$ cat config.mk
export PLATFORM = ihp-sg13g2
export DESIGN_NAME = shift_register_burst
export DESIGN_NICKNAME = d
export VERILOG_FILES = /design/src/rtl/shift_register_burst_pkg.sv /design/src/rtl/shift_register_burst_shift_step.sv /design/src/rtl/shift_register_burst.sv
export SDC_FILE = /design/constraint.sdc
export NUM_CORES = 1
export LEC_CHECK = 0
export BUFFER_PORTS_ARGS = -buffer_cell sg13g2_buf_4
export CAP_MARGIN = 20
export CORE_UTILIZATION = 40
export DETAILED_ROUTE_END_ITERATION = 10
export MAX_ROUTING_LAYER = Metal4
export PLACE_DENSITY_LB_ADDON = 0.08
export SYNTH_ARGS = -nofsm -noshare
export SYNTH_HDL_FRONTEND = slang
export SYNTH_HIERARCHICAL = 1
export SYNTH_SLANG_ARGS = --single-unit
export TNS_END_PERCENT = 50
$ cat constraint.sdc
create_clock -name clk_in -period 2.1 [get_ports clk_in]
set_clock_uncertainty 0.15 [all_clocks]
set_input_delay 0.525 -clock clk_in [delete_from_list [all_inputs] [get_ports clk_in]]
set_output_delay 0.525 -clock clk_in [all_outputs]
set_load 0.005 [all_outputs]
$ cat src/rtl/shift_register_burst_pkg.sv
// Shared mode codes and FSM state encoding for the burst shift register.
package shift_register_burst_pkg;

  localparam int unsigned MODE_W = 3;

  typedef enum logic [MODE_W-1:0] {
    MODE_HOLD = 3'd0,
    MODE_LOAD = 3'd1,
    MODE_SHL  = 3'd2,
    MODE_SHR  = 3'd3,
    MODE_ROL  = 3'd4,
    MODE_ROR  = 3'd5,
    MODE_ASR  = 3'd6,
    MODE_RSVD = 3'd7
  } mode_t;

  typedef enum logic {
    ST_IDLE = 1'b0,
    ST_RUN  = 1'b1
  } state_t;

endpackage

$ cat src/rtl/shift_register_burst_shift_step.sv
// Combinational single-step shifter/rotator; LOAD, HOLD and reserved codes pass the register through.
module shift_step
  import shift_register_burst_pkg::*;
#(
  parameter int unsigned WIDTH = 8
) (
  input  logic [WIDTH-1:0]  i_reg,
  input  logic [MODE_W-1:0] i_mode,
  input  logic              i_seq,
  output logic [WIDTH-1:0]  o_next_c,
  output logic              o_bit_c,
  output logic              o_bit_valid_c
);

  always_comb begin
    o_next_c      = i_reg;
    o_bit_c       = 1'b0;
    o_bit_valid_c = 1'b0;
    case (mode_t'(i_mode))
      MODE_SHL: begin
        o_next_c      = {i_reg[WIDTH-2:0], i_seq};
        o_bit_c       = i_reg[WIDTH-1];
        o_bit_valid_c = 1'b1;
      end
      MODE_SHR: begin
        o_next_c      = {i_seq, i_reg[WIDTH-1:1]};
        o_bit_c       = i_reg[0];
        o_bit_valid_c = 1'b1;
      end
      MODE_ROL: begin
        o_next_c      = {i_reg[WIDTH-2:0], i_reg[WIDTH-1]};
        o_bit_c       = i_reg[WIDTH-1];
        o_bit_valid_c = 1'b1;
      end
      MODE_ROR: begin
        o_next_c      = {i_reg[0], i_reg[WIDTH-1:1]};
        o_bit_c       = i_reg[0];
        o_bit_valid_c = 1'b1;
      end
      MODE_ASR: begin
        o_next_c      = {i_reg[WIDTH-1], i_reg[WIDTH-1:1]};
        o_bit_c       = i_reg[0];
        o_bit_valid_c = 1'b1;
      end
      default: ;
    endcase
  end

endmodule

$ cat src/rtl/shift_register_burst.sv
// WIDTH-bit shift register with single-op and N-step burst execution under a busy/done handshake.
module shift_register_burst
  import shift_register_burst_pkg::*;
#(
  parameter int unsigned WIDTH = 8,
  parameter int unsigned CNT_W = 4
) (
  input  logic              clk_in,
  input  logic              n_rst_in,
  input  logic [MODE_W-1:0] mode_in,
  input  logic              op_valid_in,
  input  logic              burst_start_in,
  input  logic [CNT_W-1:0]  burst_len_in,
  input  logic              seq_in,
  input  logic [WIDTH-1:0]  parallel_in,
  output logic [WIDTH-1:0]  parallel_out,
  output logic              seq_out,
  output logic              busy_out,
  output logic              done_out
);

  state_t             r_state;
  mode_t              r_mode;
  logic [CNT_W-1:0]   r_cnt;
  logic [WIDTH-1:0]   r_data;
  logic               r_seq;
  logic               r_busy;
  logic               r_done;

  state_t             w_state_nxt;
  mode_t              w_mode_nxt;
  mode_t              w_step_mode;
  logic [CNT_W-1:0]   w_cnt_nxt;
  logic [WIDTH-1:0]   w_data_nxt;
  logic               w_seq_nxt;
  logic               w_done_nxt;
  logic [WIDTH-1:0]   w_step_data;
  logic               w_step_bit;
  logic               w_step_bit_vld;

  shift_step #(.WIDTH(WIDTH)) u_step (
    .i_reg         (r_data),
    .i_mode        (w_step_mode),
    .i_seq         (seq_in),
    .o_next_c      (w_step_data),
    .o_bit_c       (w_step_bit),
    .o_bit_valid_c (w_step_bit_vld)
  );

  // Next-state, step selection and register updates
  always_comb begin
    w_state_nxt = r_state;
    w_mode_nxt  = r_mode;
    w_cnt_nxt   = r_cnt;
    w_step_mode = MODE_HOLD;
    w_done_nxt  = 1'b0;
    case (r_state)
      ST_IDLE: begin
        if (burst_start_in) begin
          w_mode_nxt = mode_t'(mode_in);
          w_cnt_nxt  = burst_len_in;
          if (burst_len_in != '0) begin
            w_state_nxt = ST_RUN;
          end else begin
            w_done_nxt = 1'b1;
          end
        end else if (op_valid_in) begin
          w_step_mode = mode_t'(mode_in);
        end
      end
      ST_RUN: begin
        w_step_mode = r_mode;
        w_cnt_nxt   = r_cnt - CNT_W'(1);
        if (r_cnt == CNT_W'(1)) begin
          w_state_nxt = ST_IDLE;
          w_done_nxt  = 1'b1;
        end
      end
      default: w_state_nxt = ST_IDLE;
    endcase
    w_data_nxt = (w_step_mode == MODE_LOAD) ? parallel_in : w_step_data;
    w_seq_nxt  = w_step_bit_vld ? w_step_bit : r_seq;
  end

  always_ff @(posedge clk_in or negedge n_rst_in) begin
    if (!n_rst_in) begin
      r_state <= ST_IDLE;
      r_mode  <= MODE_HOLD;
      r_cnt   <= '0;
      r_data  <= '0;
      r_seq   <= 1'b0;
      r_busy  <= 1'b0;
      r_done  <= 1'b0;
    end else begin
      r_state <= w_state_nxt;
      r_mode  <= w_mode_nxt;
      r_cnt   <= w_cnt_nxt;
      r_data  <= w_data_nxt;
      r_seq   <= w_seq_nxt;
      r_busy  <= (w_state_nxt == ST_RUN);
      r_done  <= w_done_nxt;
    end
  end

  assign parallel_out = r_data;
  assign seq_out      = r_seq;
  assign busy_out     = r_busy;
  assign done_out     = r_done;

endmodule

# Yosys cells after proc, flatten, opt, wreduce, memory -nomap -nowiden
# Index checks and enable logic that the tools add are counted.
dict set report totals {
  regBits 18
  output_inout_bits 11
}
dict set report classes {
  add_sub_neg 1
  eq_ne 9
  muxes 17
  bitwise 1
  reduce_logical 8
}
# cell n
set ops {}
lappend ops {{$pmux 8 s5} 1}
lappend ops {{$eq 3x3->1 const B} 3}
lappend ops {{$mux 8} 1}
lappend ops {{$pmux 4 s2} 1}
lappend ops {{$mux 1} 7}
lappend ops {{$eq 3x2->1 const B} 2}
lappend ops {{$mux 3} 2}
lappend ops {{$pmux 1 s2} 3}
lappend ops {{$pmux 3 s2} 1}
lappend ops {{$reduce_bool 6->1} 1}
lappend ops {{$reduce_bool 5->1} 1}
lappend ops {{$reduce_or 5->1} 1}
lappend ops {{$eq 4x1->1 const B} 1}
lappend ops {{$mux 4} 1}
lappend ops {{$ne 2x2->1 const B} 2}
lappend ops {{$reduce_and 2->1} 2}
lappend ops {{$reduce_bool 4->1} 1}
lappend ops {{$sub 4x1->4 const B} 1}
lappend ops {{$eq 3x1->1 const B} 1}
lappend ops {{$reduce_or 3->1} 1}
lappend ops {{$reduce_or 2->1} 1}
lappend ops {{$not 1->1} 1}

# Depth between registers and ports, before layout
# Gate-level depths: netlist (run 1).
dict set report depth {
  depth_word 6
  depth_mapped 10
  mapped_depth_nobuf 7
}

# Modules after synthesis
# Netlist (run 1), hierarchy kept.
# module instances cells_each area_per_inst_um2
set modules_own_cells {}
lappend modules_own_cells {shift_register_burst 1 72 1584.0}
lappend modules_own_cells {shift_step 1 58 689.5}

# Least setup slack after synthesis (run 1)
# Ideal clock, no wire load.
dict set report synth_path {
  path_kind {input -> register}
  startpoint {in burst_start_in}
  endpoint {reg r_data[7] (netlist: parallel_out[7])}
  setup_ns 0.118
  t_arrival_ns 1.538
  t_required_ns 1.832
  path_slack_ns 0.294
  path_stages 8
  n_path_buf 2
  path_cell_list {buf_16 -> nand3b_1 -> o21ai_1 -> buf_16 -> xor2_1 -> nand3b_1 -> o21ai_1 -> mux2_1}
}
dict set report synth_via {
  elab_chain_cells 5
}
# item line
set synth_lines {}
lappend synth_lines {{start: declaration} shift_register_burst.sv:12} ;# input logic burst_start_in,
lappend synth_lines {{$mux 3 *} shift_register_burst.sv:59} ;# if (burst_start_in) begin
lappend synth_lines {{$pmux 3 s2 *} shift_register_burst.sv:57} ;# case (r_state)
lappend synth_lines {{named net w_step_mode[2]} shift_register_burst.sv:32} ;# mode_t w_step_mode;
lappend synth_lines {{$eq 3x3->1 / $eq 3x2->1 (equally long branches)} shift_register_burst_shift_step.sv:19} ;# case (mode_t'(i_mode))
lappend synth_lines {{$pmux 8 s5 *} shift_register_burst_shift_step.sv:19}
lappend synth_lines {{named net w_step_data[7]} shift_register_burst.sv:37} ;# logic [WIDTH-1:0] w_step_data;
lappend synth_lines {{$mux 8 *} shift_register_burst.sv:81} ;# w_data_nxt = (w_step_mode == MODE_LOAD) ? parallel_in : w_step_data;
lappend synth_lines {{named net w_data_nxt[7]} shift_register_burst.sv:34} ;# logic [WIDTH-1:0] w_data_nxt;
lappend synth_lines {{end signal: assignment} shift_register_burst.sv:98} ;# r_data <= w_data_nxt;
lappend synth_lines {{end: declaration} shift_register_burst.sv:25} ;# logic [WIDTH-1:0] r_data;
# Mark *: on every way through the listed nets, which the timed path passes. The rest lies on a longest branch.
# A chain may end at the register's enable or synchronous reset.

# Worst setup path in the final report (run 1)
dict set report layout_path {
  startpoint {in burst_start_in}
  endpoint {reg r_data[5] (netlist: parallel_out[5])}
}
# Same word-level chain as after synthesis.

==> results of run 1 <==
## metal layers
metal / vias up / track usage / wire, um
Metal5: - / - / 0
Metal1: 552 / - / -
Metal4: 0 / 0 / 136
Metal3: 23 / 0.07366 / 1752
Metal2: 480 / 0.1330 / 2191
## flip-flops by register name, summed over array words and instances (netlist names)
register,cells
r_mode,3
seq_out,1
done_out,1
busy_out,1
parallel_out,8
r_cnt,4
## final timing paths
check / from / endpoint / slack [ns] / cells after the start
worst max-delay path: burst_start_in / parallel_out[5]$_DFF_PN0_ / 0.32 / 7
worst min-delay path: r_mode[0]$_DFFE_PN0P_ / r_mode[0]$_DFFE_PN0P_ / 0.17 / 1
worst max register to register: busy_out$_DFF_PN0_ / parallel_out[3]$_DFF_PN0_ / 0.56 / 7
worst min register to register: r_mode[0]$_DFFE_PN0P_ / r_mode[0]$_DFFE_PN0P_ / 0.17 / 1
max in group asynchronous: n_rst_in / parallel_out[5]$_DFF_PN0_ / 1.13 / 2
min in group asynchronous: n_rst_in / r_mode[2]$_DFFE_PN0P_ / 0.37 / 1
## cell families after synthesis
group | after synthesis | synth area share
compound gates | 26 | 0.1245
flops | 18 | 0.3879
mux | 22 | 0.1780
buf+inv | 21 | 0.1285
simple gates | 40 | 0.1620
xor+xnor | 3 | 0.01915
## critical path: cells and delay by family
kind,cells,cell delay [ns]
xor gates and xnor gates,1,0.23
AOI/OAI and AO/OA,2,0.48
muxes,1,0.13
and+or+nand+nor,1,0.10
buffers and inverters,2,0.22
## final cells by class
cell class | instances | area (um2)
Fill cell | 326 | 2718
Timing Repair Buffer | 43 | 529.8
Sequential cell | 18 | 881.8
Clock inverter | 2 | 10.89
Inverter | 12 | 65.32
Multi-Input combinational cell | 91 | 1100
Clock buffer | 5 | 72.58
## power groups by stage
stage	logic [mW]	clock network [mW]	registers [mW]
2_1_floorplan	0.789	0	0.785
3_3_place_gp	0.893	0	0.815
3_5_place_dp	0.904	0	0.816
4_1_cts	0.912	0.183	0.811
5_1_grt	1.01	0.196	0.831
6_report	0.908	0.175	0.808
## per-stage QoR
| step | instances | utilization | power (mW) | hold WS (ns) | area [um2] |
|---|---|---|---|---|---|
| floorplan | 130 | - | 1.573 | 0.1479 | 2273 |
| global placement | 164 | 0.4791 | 1.708 | 0.1588 | 2576 |
| detailed placement | 164 | 0.4791 | 1.719 | 0.1634 | 2576 |
| CTS | 171 | 0.4946 | 1.906 | 0.1750 | 2660 |
| global route | 171 | 0.4946 | 2.032 | 0.1806 | 2660 |
| finish | 171 | 0.4946 | 1.890 | 0.1704 | 2660 |
## cells in the final DEF (no fill, tap or decap), types with 5 or more instances in the layout
master and count:
a221oi_1 8, inv_1 14, a21oi_1 6, nand2_1 7, mux2_1 19, buf_1 13
nand3b_1 5, nor2b_1 5, nor2_1 12, dfrbpq_1 18, o21ai_1 11, buf_4 35
==> flow_metrics.env, run 1 <==
export IMPL_status="complete, no violations"
export IMPL_fin_ws_ns=0.3241
export IMPL_hpwl_um=3198
export IMPL_setup_viol=0
export IMPL_htree_levels=2
export IMPL_clk_path_buf_depth=2
export IMPL_powerDensity_nw_per_um2=710.6
export IMPL_max_stage_delay_ns=0.33
export IMPL_grt_max_degree=9
export IMPL_switchingPower_uw=572.2
export IMPL_required_ns=2.02
export IMPL_crit_slowest_cell="o21ai_1"
export IMPL_maxSlewViolCount=0
export IMPL_grt_pass1_wl_um=6609
export IMPL_area_growth_pct=17.00
export IMPL_avgSynthCellArea_um2=17.49
export IMPL_path_clk_slew_ns=0.04
export IMPL_via_per_inst=6.170
export IMPL_grt_overflow=0
export IMPL_cts_setup_buffers=0
export IMPL_p_comb_frac=0.480
export IMPL_cts_root_buf="buf_4"
export IMPL_finalHoldViolCount=0
export IMPL_synthTopCellsByCount="mux2_1 (19), dfrbpq_1 (18), inv_1 (12), nor2_1 (12), o21ai_1 (11)"
export IMPL_die_y_um=110.4
export IMPL_fmaxAchievable_ghz=0.5631
export IMPL_drt_iter0_markers=54
export IMPL_arrival_ns=1.70
export IMPL_grt_antenna_before_repair=0
export IMPL_ys_warn_count=4
export IMPL_p_leak_nw=184.9
export IMPL_numCtsBuffers=5
export IMPL_synth_area_leaders="dfrbpq_1 (39%), mux2_1 (15%), buf_16 (6.0%), a221oi_1 (5.1%), o21ai_1 (4.4%)"
export IMPL_ir_worst_vdd_uv=3114
export IMPL_yosysMostFrequentCell="mux2_1"
export IMPL_ant_nets=0
export IMPL_first_pass_iters=4
export IMPL_hold_class="reg2reg"
export IMPL_pwr_share_clk=0.092
export IMPL_cts_hold_buf=0
export IMPL_grt_use_total=0.06938
export IMPL_tapCellCount=0
export IMPL_post_cts_resized=0
export IMPL_yosysTopAreaCellShare=0.3879
export IMPL_swShare=0.3028
export IMPL_maxCapViolCount=0
export IMPL_yosys_area_top_type="dfrbpq_1"
export IMPL_synth_nets=150
export IMPL_via_count=1055
export IMPL_seq_area_frac_synth=0.3879
export IMPL_pre_cts_ws_ns=0.1503
export IMPL_place_gp_congestion=0.6012
export IMPL_netlist_instances=130
export IMPL_final_nets=191
export IMPL_cp_end_kind="flop"
export IMPL_period_share=0.8457
export IMPL_max_slew_margin=0.8466
export IMPL_routedWlPerCell_um=23.86
export IMPL_core_area_um2=5378
export IMPL_synth_area_um2=2273
export IMPL_p_int_mw=1.318
export IMPL_synth_distinct_cells=25
export IMPL_synth_seq_cells=18
export IMPL_synth_flop_cell="dfrbpq_1"
export IMPL_fp_dieW_um=110.4
export IMPL_fin_crit_ns=1.776
export IMPL_clkLatencyLatePin_ns=0.19
export IMPL_port_buffer_count=30
export IMPL_die_area_um2=12190
export IMPL_cts_sinks=18
export IMPL_tns_ns=0
export IMPL_cts_tree="done"
export IMPL_start_kind="input port"
export IMPL_first_global_vias=1081
export IMPL_path_max_fanout=8
export IMPL_top_level_ports=31
export IMPL_pwr_share_seq=0.427
export IMPL_drv_fanout=0
export IMPL_worstMarginPinSlew_ns=0.3847
export IMPL_drc_errors=0
export IMPL_drive_gt1_frac=0.2339
export IMPL_crit_chain="buf_4, nand3b_1, o21ai_1, xor2_1, buf_1, a221oi_1, mux2_1"
export IMPL_worst_setup_path_type="in2reg"
export IMPL_rows=19
export IMPL_diodes=0
export IMPL_start_util=0.4227
export IMPL_drt_wl_total_um=4080
export IMPL_rsz0062_at_grt="false"
Power figures use the tool's default switching activity.
==> run 2: changes to the inputs <==
ABC_AREA = 1   (was default)
clock period = 1.43 ns   (was 2.1 ns; I/O delays follow)
==> flow_metrics.env, run 2 <==
export IMPL_routedWlPerCell_um=19.04
export IMPL_clkLatencyLatePin_ns=0.18
export IMPL_synth_distinct_cells=23
export IMPL_cp_end_kind="flop"
export IMPL_place_gp_congestion=0.5754
export IMPL_tapCellCount=0
export IMPL_path_clk_slew_ns=0.04
export IMPL_cts_hold_buf=0
export IMPL_fin_ws_ns=0.08005
export IMPL_synth_area_um2=2094
export IMPL_seq_area_frac_synth=0.4212
export IMPL_hold_class="reg2reg"
export IMPL_worstMarginPinSlew_ns=0.2392
export IMPL_start_kind="input port"
export IMPL_mostFrequentLayoutCell="nand2_1"
export IMPL_start_util=0.4274
export IMPL_finalHoldViolCount=0
export IMPL_first_pass_iters=4
export IMPL_maxCapViolCount=0
export IMPL_required_ns=1.35
export IMPL_utilization=0.5770
export IMPL_grt_antenna_before_repair=0
export IMPL_ant_nets=0
export IMPL_grt_pass1_wl_um=6998
export IMPL_hpwl_um=3453
export IMPL_htree_levels=2
export IMPL_top_level_ports=31
export IMPL_grt_overflow=0
export IMPL_grt_max_degree=9
export IMPL_diodes=0
export IMPL_die_area_um2=11520
export IMPL_drt_wl_total_um=4189
export IMPL_path_max_fanout=8
export IMPL_netlist_instances=155
export IMPL_ys_warn_count=4
export IMPL_rows=18
export IMPL_drt_iter0_markers=47
export IMPL_fin_crit_ns=1.350
export IMPL_tns_ns=0
export IMPL_max_slew_margin=0.9046
export IMPL_pre_cts_ws_ns=-0.2015
export IMPL_fp_dieW_um=107.4
export IMPL_via_count=1188
export IMPL_powerDensity_nw_per_um2=976.9
export IMPL_mostFrequentLayoutCells="nand2_1 (45), buf_4 (37), buf_1 (23)"
export IMPL_final_nets=240
export IMPL_stdcell_count=220
export IMPL_arrival_ns=1.27
export IMPL_numCtsBuffers=5
export IMPL_rr_worst_depth=12
export IMPL_setup_viol=0
export IMPL_cts_sinks=18
export IMPL_p_leak_nw=149.1
export IMPL_die_y_um=107.4
export IMPL_yosysMostFrequentCell="nand2_1"
export IMPL_period_share=0.9440
export IMPL_ir_worst_vdd_uv=10590
export IMPL_crit_end="parallel_out[6]$_DFF_PN0_"
export IMPL_r2r_slack_ns=0.11
export IMPL_cts_tree="done"
export IMPL_drc_errors=0
export IMPL_synth_flop_cell="dfrbpq_1"
export IMPL_dpl_cell_area_um2=2705
export IMPL_drive_gt1_frac=0.2545
export IMPL_via_per_inst=5.400
export IMPL_synthTopCellsByCount="nand2_1 (47), nand3_1 (22), dfrbpq_1 (18), inv_1 (14), a21oi_1 (11)"
export IMPL_status="complete, no violations"
export IMPL_drv_fanout=0
export IMPL_first_global_vias=1196
export IMPL_maxSlewViolCount=0
export IMPL_crit_start="burst_start_in"
export IMPL_port_buffer_count=30
export IMPL_clk_path_buf_depth=2
export IMPL_yosysTopAreaCellShare=0.4212
export IMPL_core_area_um2=4899
export IMPL_fin_area_um2=2827
export IMPL_area_growth_pct=35.01
export IMPL_yosys_area_top_type="dfrbpq_1"
export IMPL_avgSynthCellArea_um2=13.51
export IMPL_synth_seq_cells=18
export IMPL_dpl_cell_count=211
export IMPL_cts_root_buf="buf_4"
export IMPL_worst_setup_path_type="in2reg"
export IMPL_synth_nets=175
export IMPL_grt_use_total=0.07714
export IMPL_r2r_start="busy_out$_DFF_PN0_"
export IMPL_largest_reg_flops=8
export IMPL_synth_area_leaders="dfrbpq_1 (42%), nand2_1 (16%), nand3_1 (9.5%), a21oi_1 (4.8%), nor2b_1 (3.9%)"
export IMPL_r2r_end="parallel_out[6]$_DFF_PN0_"
export IMPL_fmaxAchievable_ghz=0.7408
## run 2: cell types whose count changed after synthesis, moves of 5 or more
cell / delta
nand3_1: +22
o21ai_1: -7
a221oi_1: -7
nor2_2: +5
a21oi_1: +5
mux2_1: -15
nand2_1: +40
nor2_1: -8
## run 2: cells by family after synthesis
logic type / after synthesis / share of synthesized area
compound gates: 19 / 0.08922
buf+inv: 18 / 0.07106
flops: 18 / 0.4212
mux: 4 / 0.03466
simple gates: 96 / 0.3839
## run 2: layout make-up
| class | count | area [um2] |
|---|---|---|
| fillers | 275 | 2072 |
| multi-input cells | 119 | 1071 |
| flip-flops and latches | 18 | 883.6 |
| repair buffers | 61 | 700.4 |
| inverters | 15 | 88.91 |
| clock buffers | 5 | 72.58 |
| clock inverters | 2 | 10.89 |
## run 2: power by group
group,switching [mW],total (mW),internal (mW)
Clock,0.114,0.247,0.132
Sequential,0.129,1.16,1.03
Combinational,0.672,1.36,0.686
## run 2: worst max-delay path: stages
cell and delay, ns:
buf_4 0.06, nor2_2 0.10, nand2_1 0.09, nand2_2 0.07, buf_2 0.10, nor2_2 0.04
nor2_2 0.06, buf_4 0.12, nor2b_1 0.04, a21oi_1 0.07, nand2_1 0.07, nand2_1 0.05
nand2_1 0.04
## run 2: worst min path at each step
stage / from / to / slack (ns) / cells after the start
after floorplan: r_cnt[1]$_DFFE_PN0P_ / r_cnt[1]$_DFFE_PN0P_ / 0.15 / 2
after global placement: r_mode[2]$_DFFE_PN0P_ / r_mode[2]$_DFFE_PN0P_ / 0.16 / 1
after detailed placement: r_mode[2]$_DFFE_PN0P_ / r_mode[2]$_DFFE_PN0P_ / 0.16 / 1
after CTS: r_mode[2]$_DFFE_PN0P_ / r_mode[2]$_DFFE_PN0P_ / 0.17 / 1
after global routing: r_mode[2]$_DFFE_PN0P_ / r_mode[2]$_DFFE_PN0P_ / 0.18 / 1
final: seq_out$_DFFE_PN0P_ / seq_out$_DFFE_PN0P_ / 0.17 / 1
## run 2: per-stage QoR
step | power, mW | hold slack [ns]
2_1_floorplan | 1.983 | 0.1452
3_3_place_gp | 2.448 | 0.1599
3_5_place_dp | 2.468 | 0.1600
4_1_cts | 2.748 | 0.1748
5_1_grt | 2.971 | 0.1813
6_report | 2.762 | 0.1721
## run 2: timing repair
item,CTS,global route
endpoints found under the setup margin,4,8
pin swaps,1,1
setup buffers,1,1
gates resized for setup,0,5
## run 2: metal layers
metal | global-route usage | vias to the layer above | routed length, um
Metal4 | 0 | 0 | 142
Metal1 | - | 657 | -
Metal3 | 0.08566 | 23 | 1748
Metal5 | - | - | 0
Metal2 | 0.1431 | 508 | 2298
==> run 3: changes to the inputs <==
CORE_MARGIN = 25   (was default)
==> flow_metrics.env, run 3 (synthesized netlist as in run 2, its figures left out) <==
export IMPL_clk_path_buf_depth=2
export IMPL_pre_cts_ws_ns=-0.1776
export IMPL_maxCapViolCount=0
export IMPL_grt_antenna_before_repair=0
export IMPL_drt_wl_total_um=4762
export IMPL_largest_reg_flops=8
export IMPL_top_level_ports=31
export IMPL_max_slew_margin=0.9181
export IMPL_grt_pass1_wl_um=7891
export IMPL_ir_worst_vdd_uv=11220
export IMPL_worstMarginPinSlew_ns=0.2053
export IMPL_core_area_um2=4866
export IMPL_die_area_um2=14970
export IMPL_die_y_um=122.4
export IMPL_crit_slowest_cell="nor2_2"
export IMPL_cp_end_kind="flop"
export IMPL_grt_use_metal3=0.08149
export IMPL_finalHoldViolCount=0
export IMPL_use_metal2=0.1162
export IMPL_fp_dieW_um=122.4
export IMPL_ant_nets=0
export IMPL_rsz0062_at_grt="true"
export IMPL_required_ns=1.35
export IMPL_drc_errors=0
export IMPL_cts_hold_buf=0
export IMPL_dpl_cell_count=213
export IMPL_path_max_fanout=8
export IMPL_numCtsBuffers=5
export IMPL_cts_root_buf="buf_4"
export IMPL_max_stage_delay_ns=0.11
export IMPL_drive_gt1_frac=0.2646
export IMPL_powerDensity_nw_per_um2=994.0
export IMPL_p_leak_nw=143.0
export IMPL_crit_chain="buf_4, nor2_2, nand2_2, nand2_2, buf_2, nor2_2, nor2_2, buf_8, nor2b_1, a21oi_1, nand2_1, nand2_1, nand2_1"
export IMPL_tapCellCount=0
export IMPL_path_clk_slew_ns=0.04
export IMPL_worst_setup_path_type="in2reg"
export IMPL_grt_overflow=0
export IMPL_tns_ns=0
export IMPL_fin_ws_ns=0.07545
export IMPL_fmaxAchievable_ghz=0.7383
export IMPL_htree_levels=2
export IMPL_via_per_inst=5.453
export IMPL_mostFrequentLayoutCells="nand2_1 (44), buf_4 (36), buf_1 (26)"
export IMPL_status="complete, no violations"
export IMPL_start_kind="input port"
export IMPL_hold_class="reg2reg"
export IMPL_grt_use_total=0.06733
export IMPL_drt_iter0_markers=57
export IMPL_area_growth_pct=37.78
export IMPL_diodes=0
export IMPL_drv_fanout=0
export IMPL_top_usage_layer="Metal2"
export IMPL_period_share=0.9472
export IMPL_cts_tree="done"
export IMPL_grt_max_degree=9
export IMPL_arrival_ns=1.28
export IMPL_cp_num_buf_inv=3
export IMPL_port_buffer_count=30
export IMPL_final_nets=243
export IMPL_start_util=0.4303
export IMPL_power_mw=2.868
export IMPL_grt_use_metal4=0
export IMPL_clkLatencyLatePin_ns=0.19
export IMPL_rows=18
export IMPL_via_count=1216
export IMPL_first_global_vias=1334
export IMPL_hpwl_um=3821
export IMPL_first_pass_iters=4
export IMPL_mostFrequentLayoutCell="nand2_1"
export IMPL_place_gp_congestion=0.5854
export IMPL_routedWlPerCell_um=21.35
export IMPL_fin_crit_ns=1.355
export IMPL_crit_family="simple AND/OR/NAND/NOR gates"
export IMPL_cts_sinks=18
export IMPL_setup_viol=0
export IMPL_maxSlewViolCount=0
export IMPL_stdcell_count=223
-- run 3: worst paths after layout --
check	start	to	slack (ns)	cells past startpoint
max	burst_start_in	parallel_out[3]$_DFF_PN0_	0.08	13
min	r_mode[0]$_DFFE_PN0P_	r_mode[0]$_DFFE_PN0P_	0.17	1
max reg2reg	busy_out$_DFF_PN0_	parallel_out[3]$_DFF_PN0_	0.11	12
min reg2reg	r_mode[0]$_DFFE_PN0P_	r_mode[0]$_DFFE_PN0P_	0.17	1
max in group asynchronous	n_rst_in	parallel_out[7]$_DFF_PN0_	0.63	2
min in group asynchronous	n_rst_in	done_out$_DFF_PN0_	0.23	1
-- run 3: stage by stage --
stage	hold slack, ns	cell area [um2]	util
final	0.1718	2885	0.5928
after global routing	0.1822	2885	0.5928
after CTS	0.1763	2827	0.5809
after detailed placement	0.1644	2740	0.5630
after global placement	0.1628	2740	0.5630
after floorplan	0.1452	2096	-
-- run 3: repair_timing --
action / CTS / global route
setup endpoints to repair: 2 / 9
setup buffers: 0 / 3
endpoints found under the hold margin: 0 / 0
pin swaps: 0 / 6
resized for setup: 1 / 7
-- run 3: layout make-up --
class	count	area (um2)
Timing Repair Buffer	64	745.7
Inverter	15	94.35
Clock inverter	2	10.89
Sequential cell	18	883.6
Fill cell	270	1981
Clock buffer	5	72.58
Multi-Input combinational cell	119	1078
-- run 3: power breakdown --
part / switching [mW] / internal, mW
sequential: 0.129 / 1.03
clock: 0.124 / 0.133
combinational: 0.717 / 0.737
total: 0.970 / 1.90
-- run 3: layer usage --
layer | up-vias | part of all wire | routed length [um]
Metal4 | 0 | 0.025 | 121
Metal2 | 527 | 0.50 | 2391
Metal5 | - | 0 | 0
Metal1 | 659 | - | -
Metal3 | 30 | 0.47 | 2249
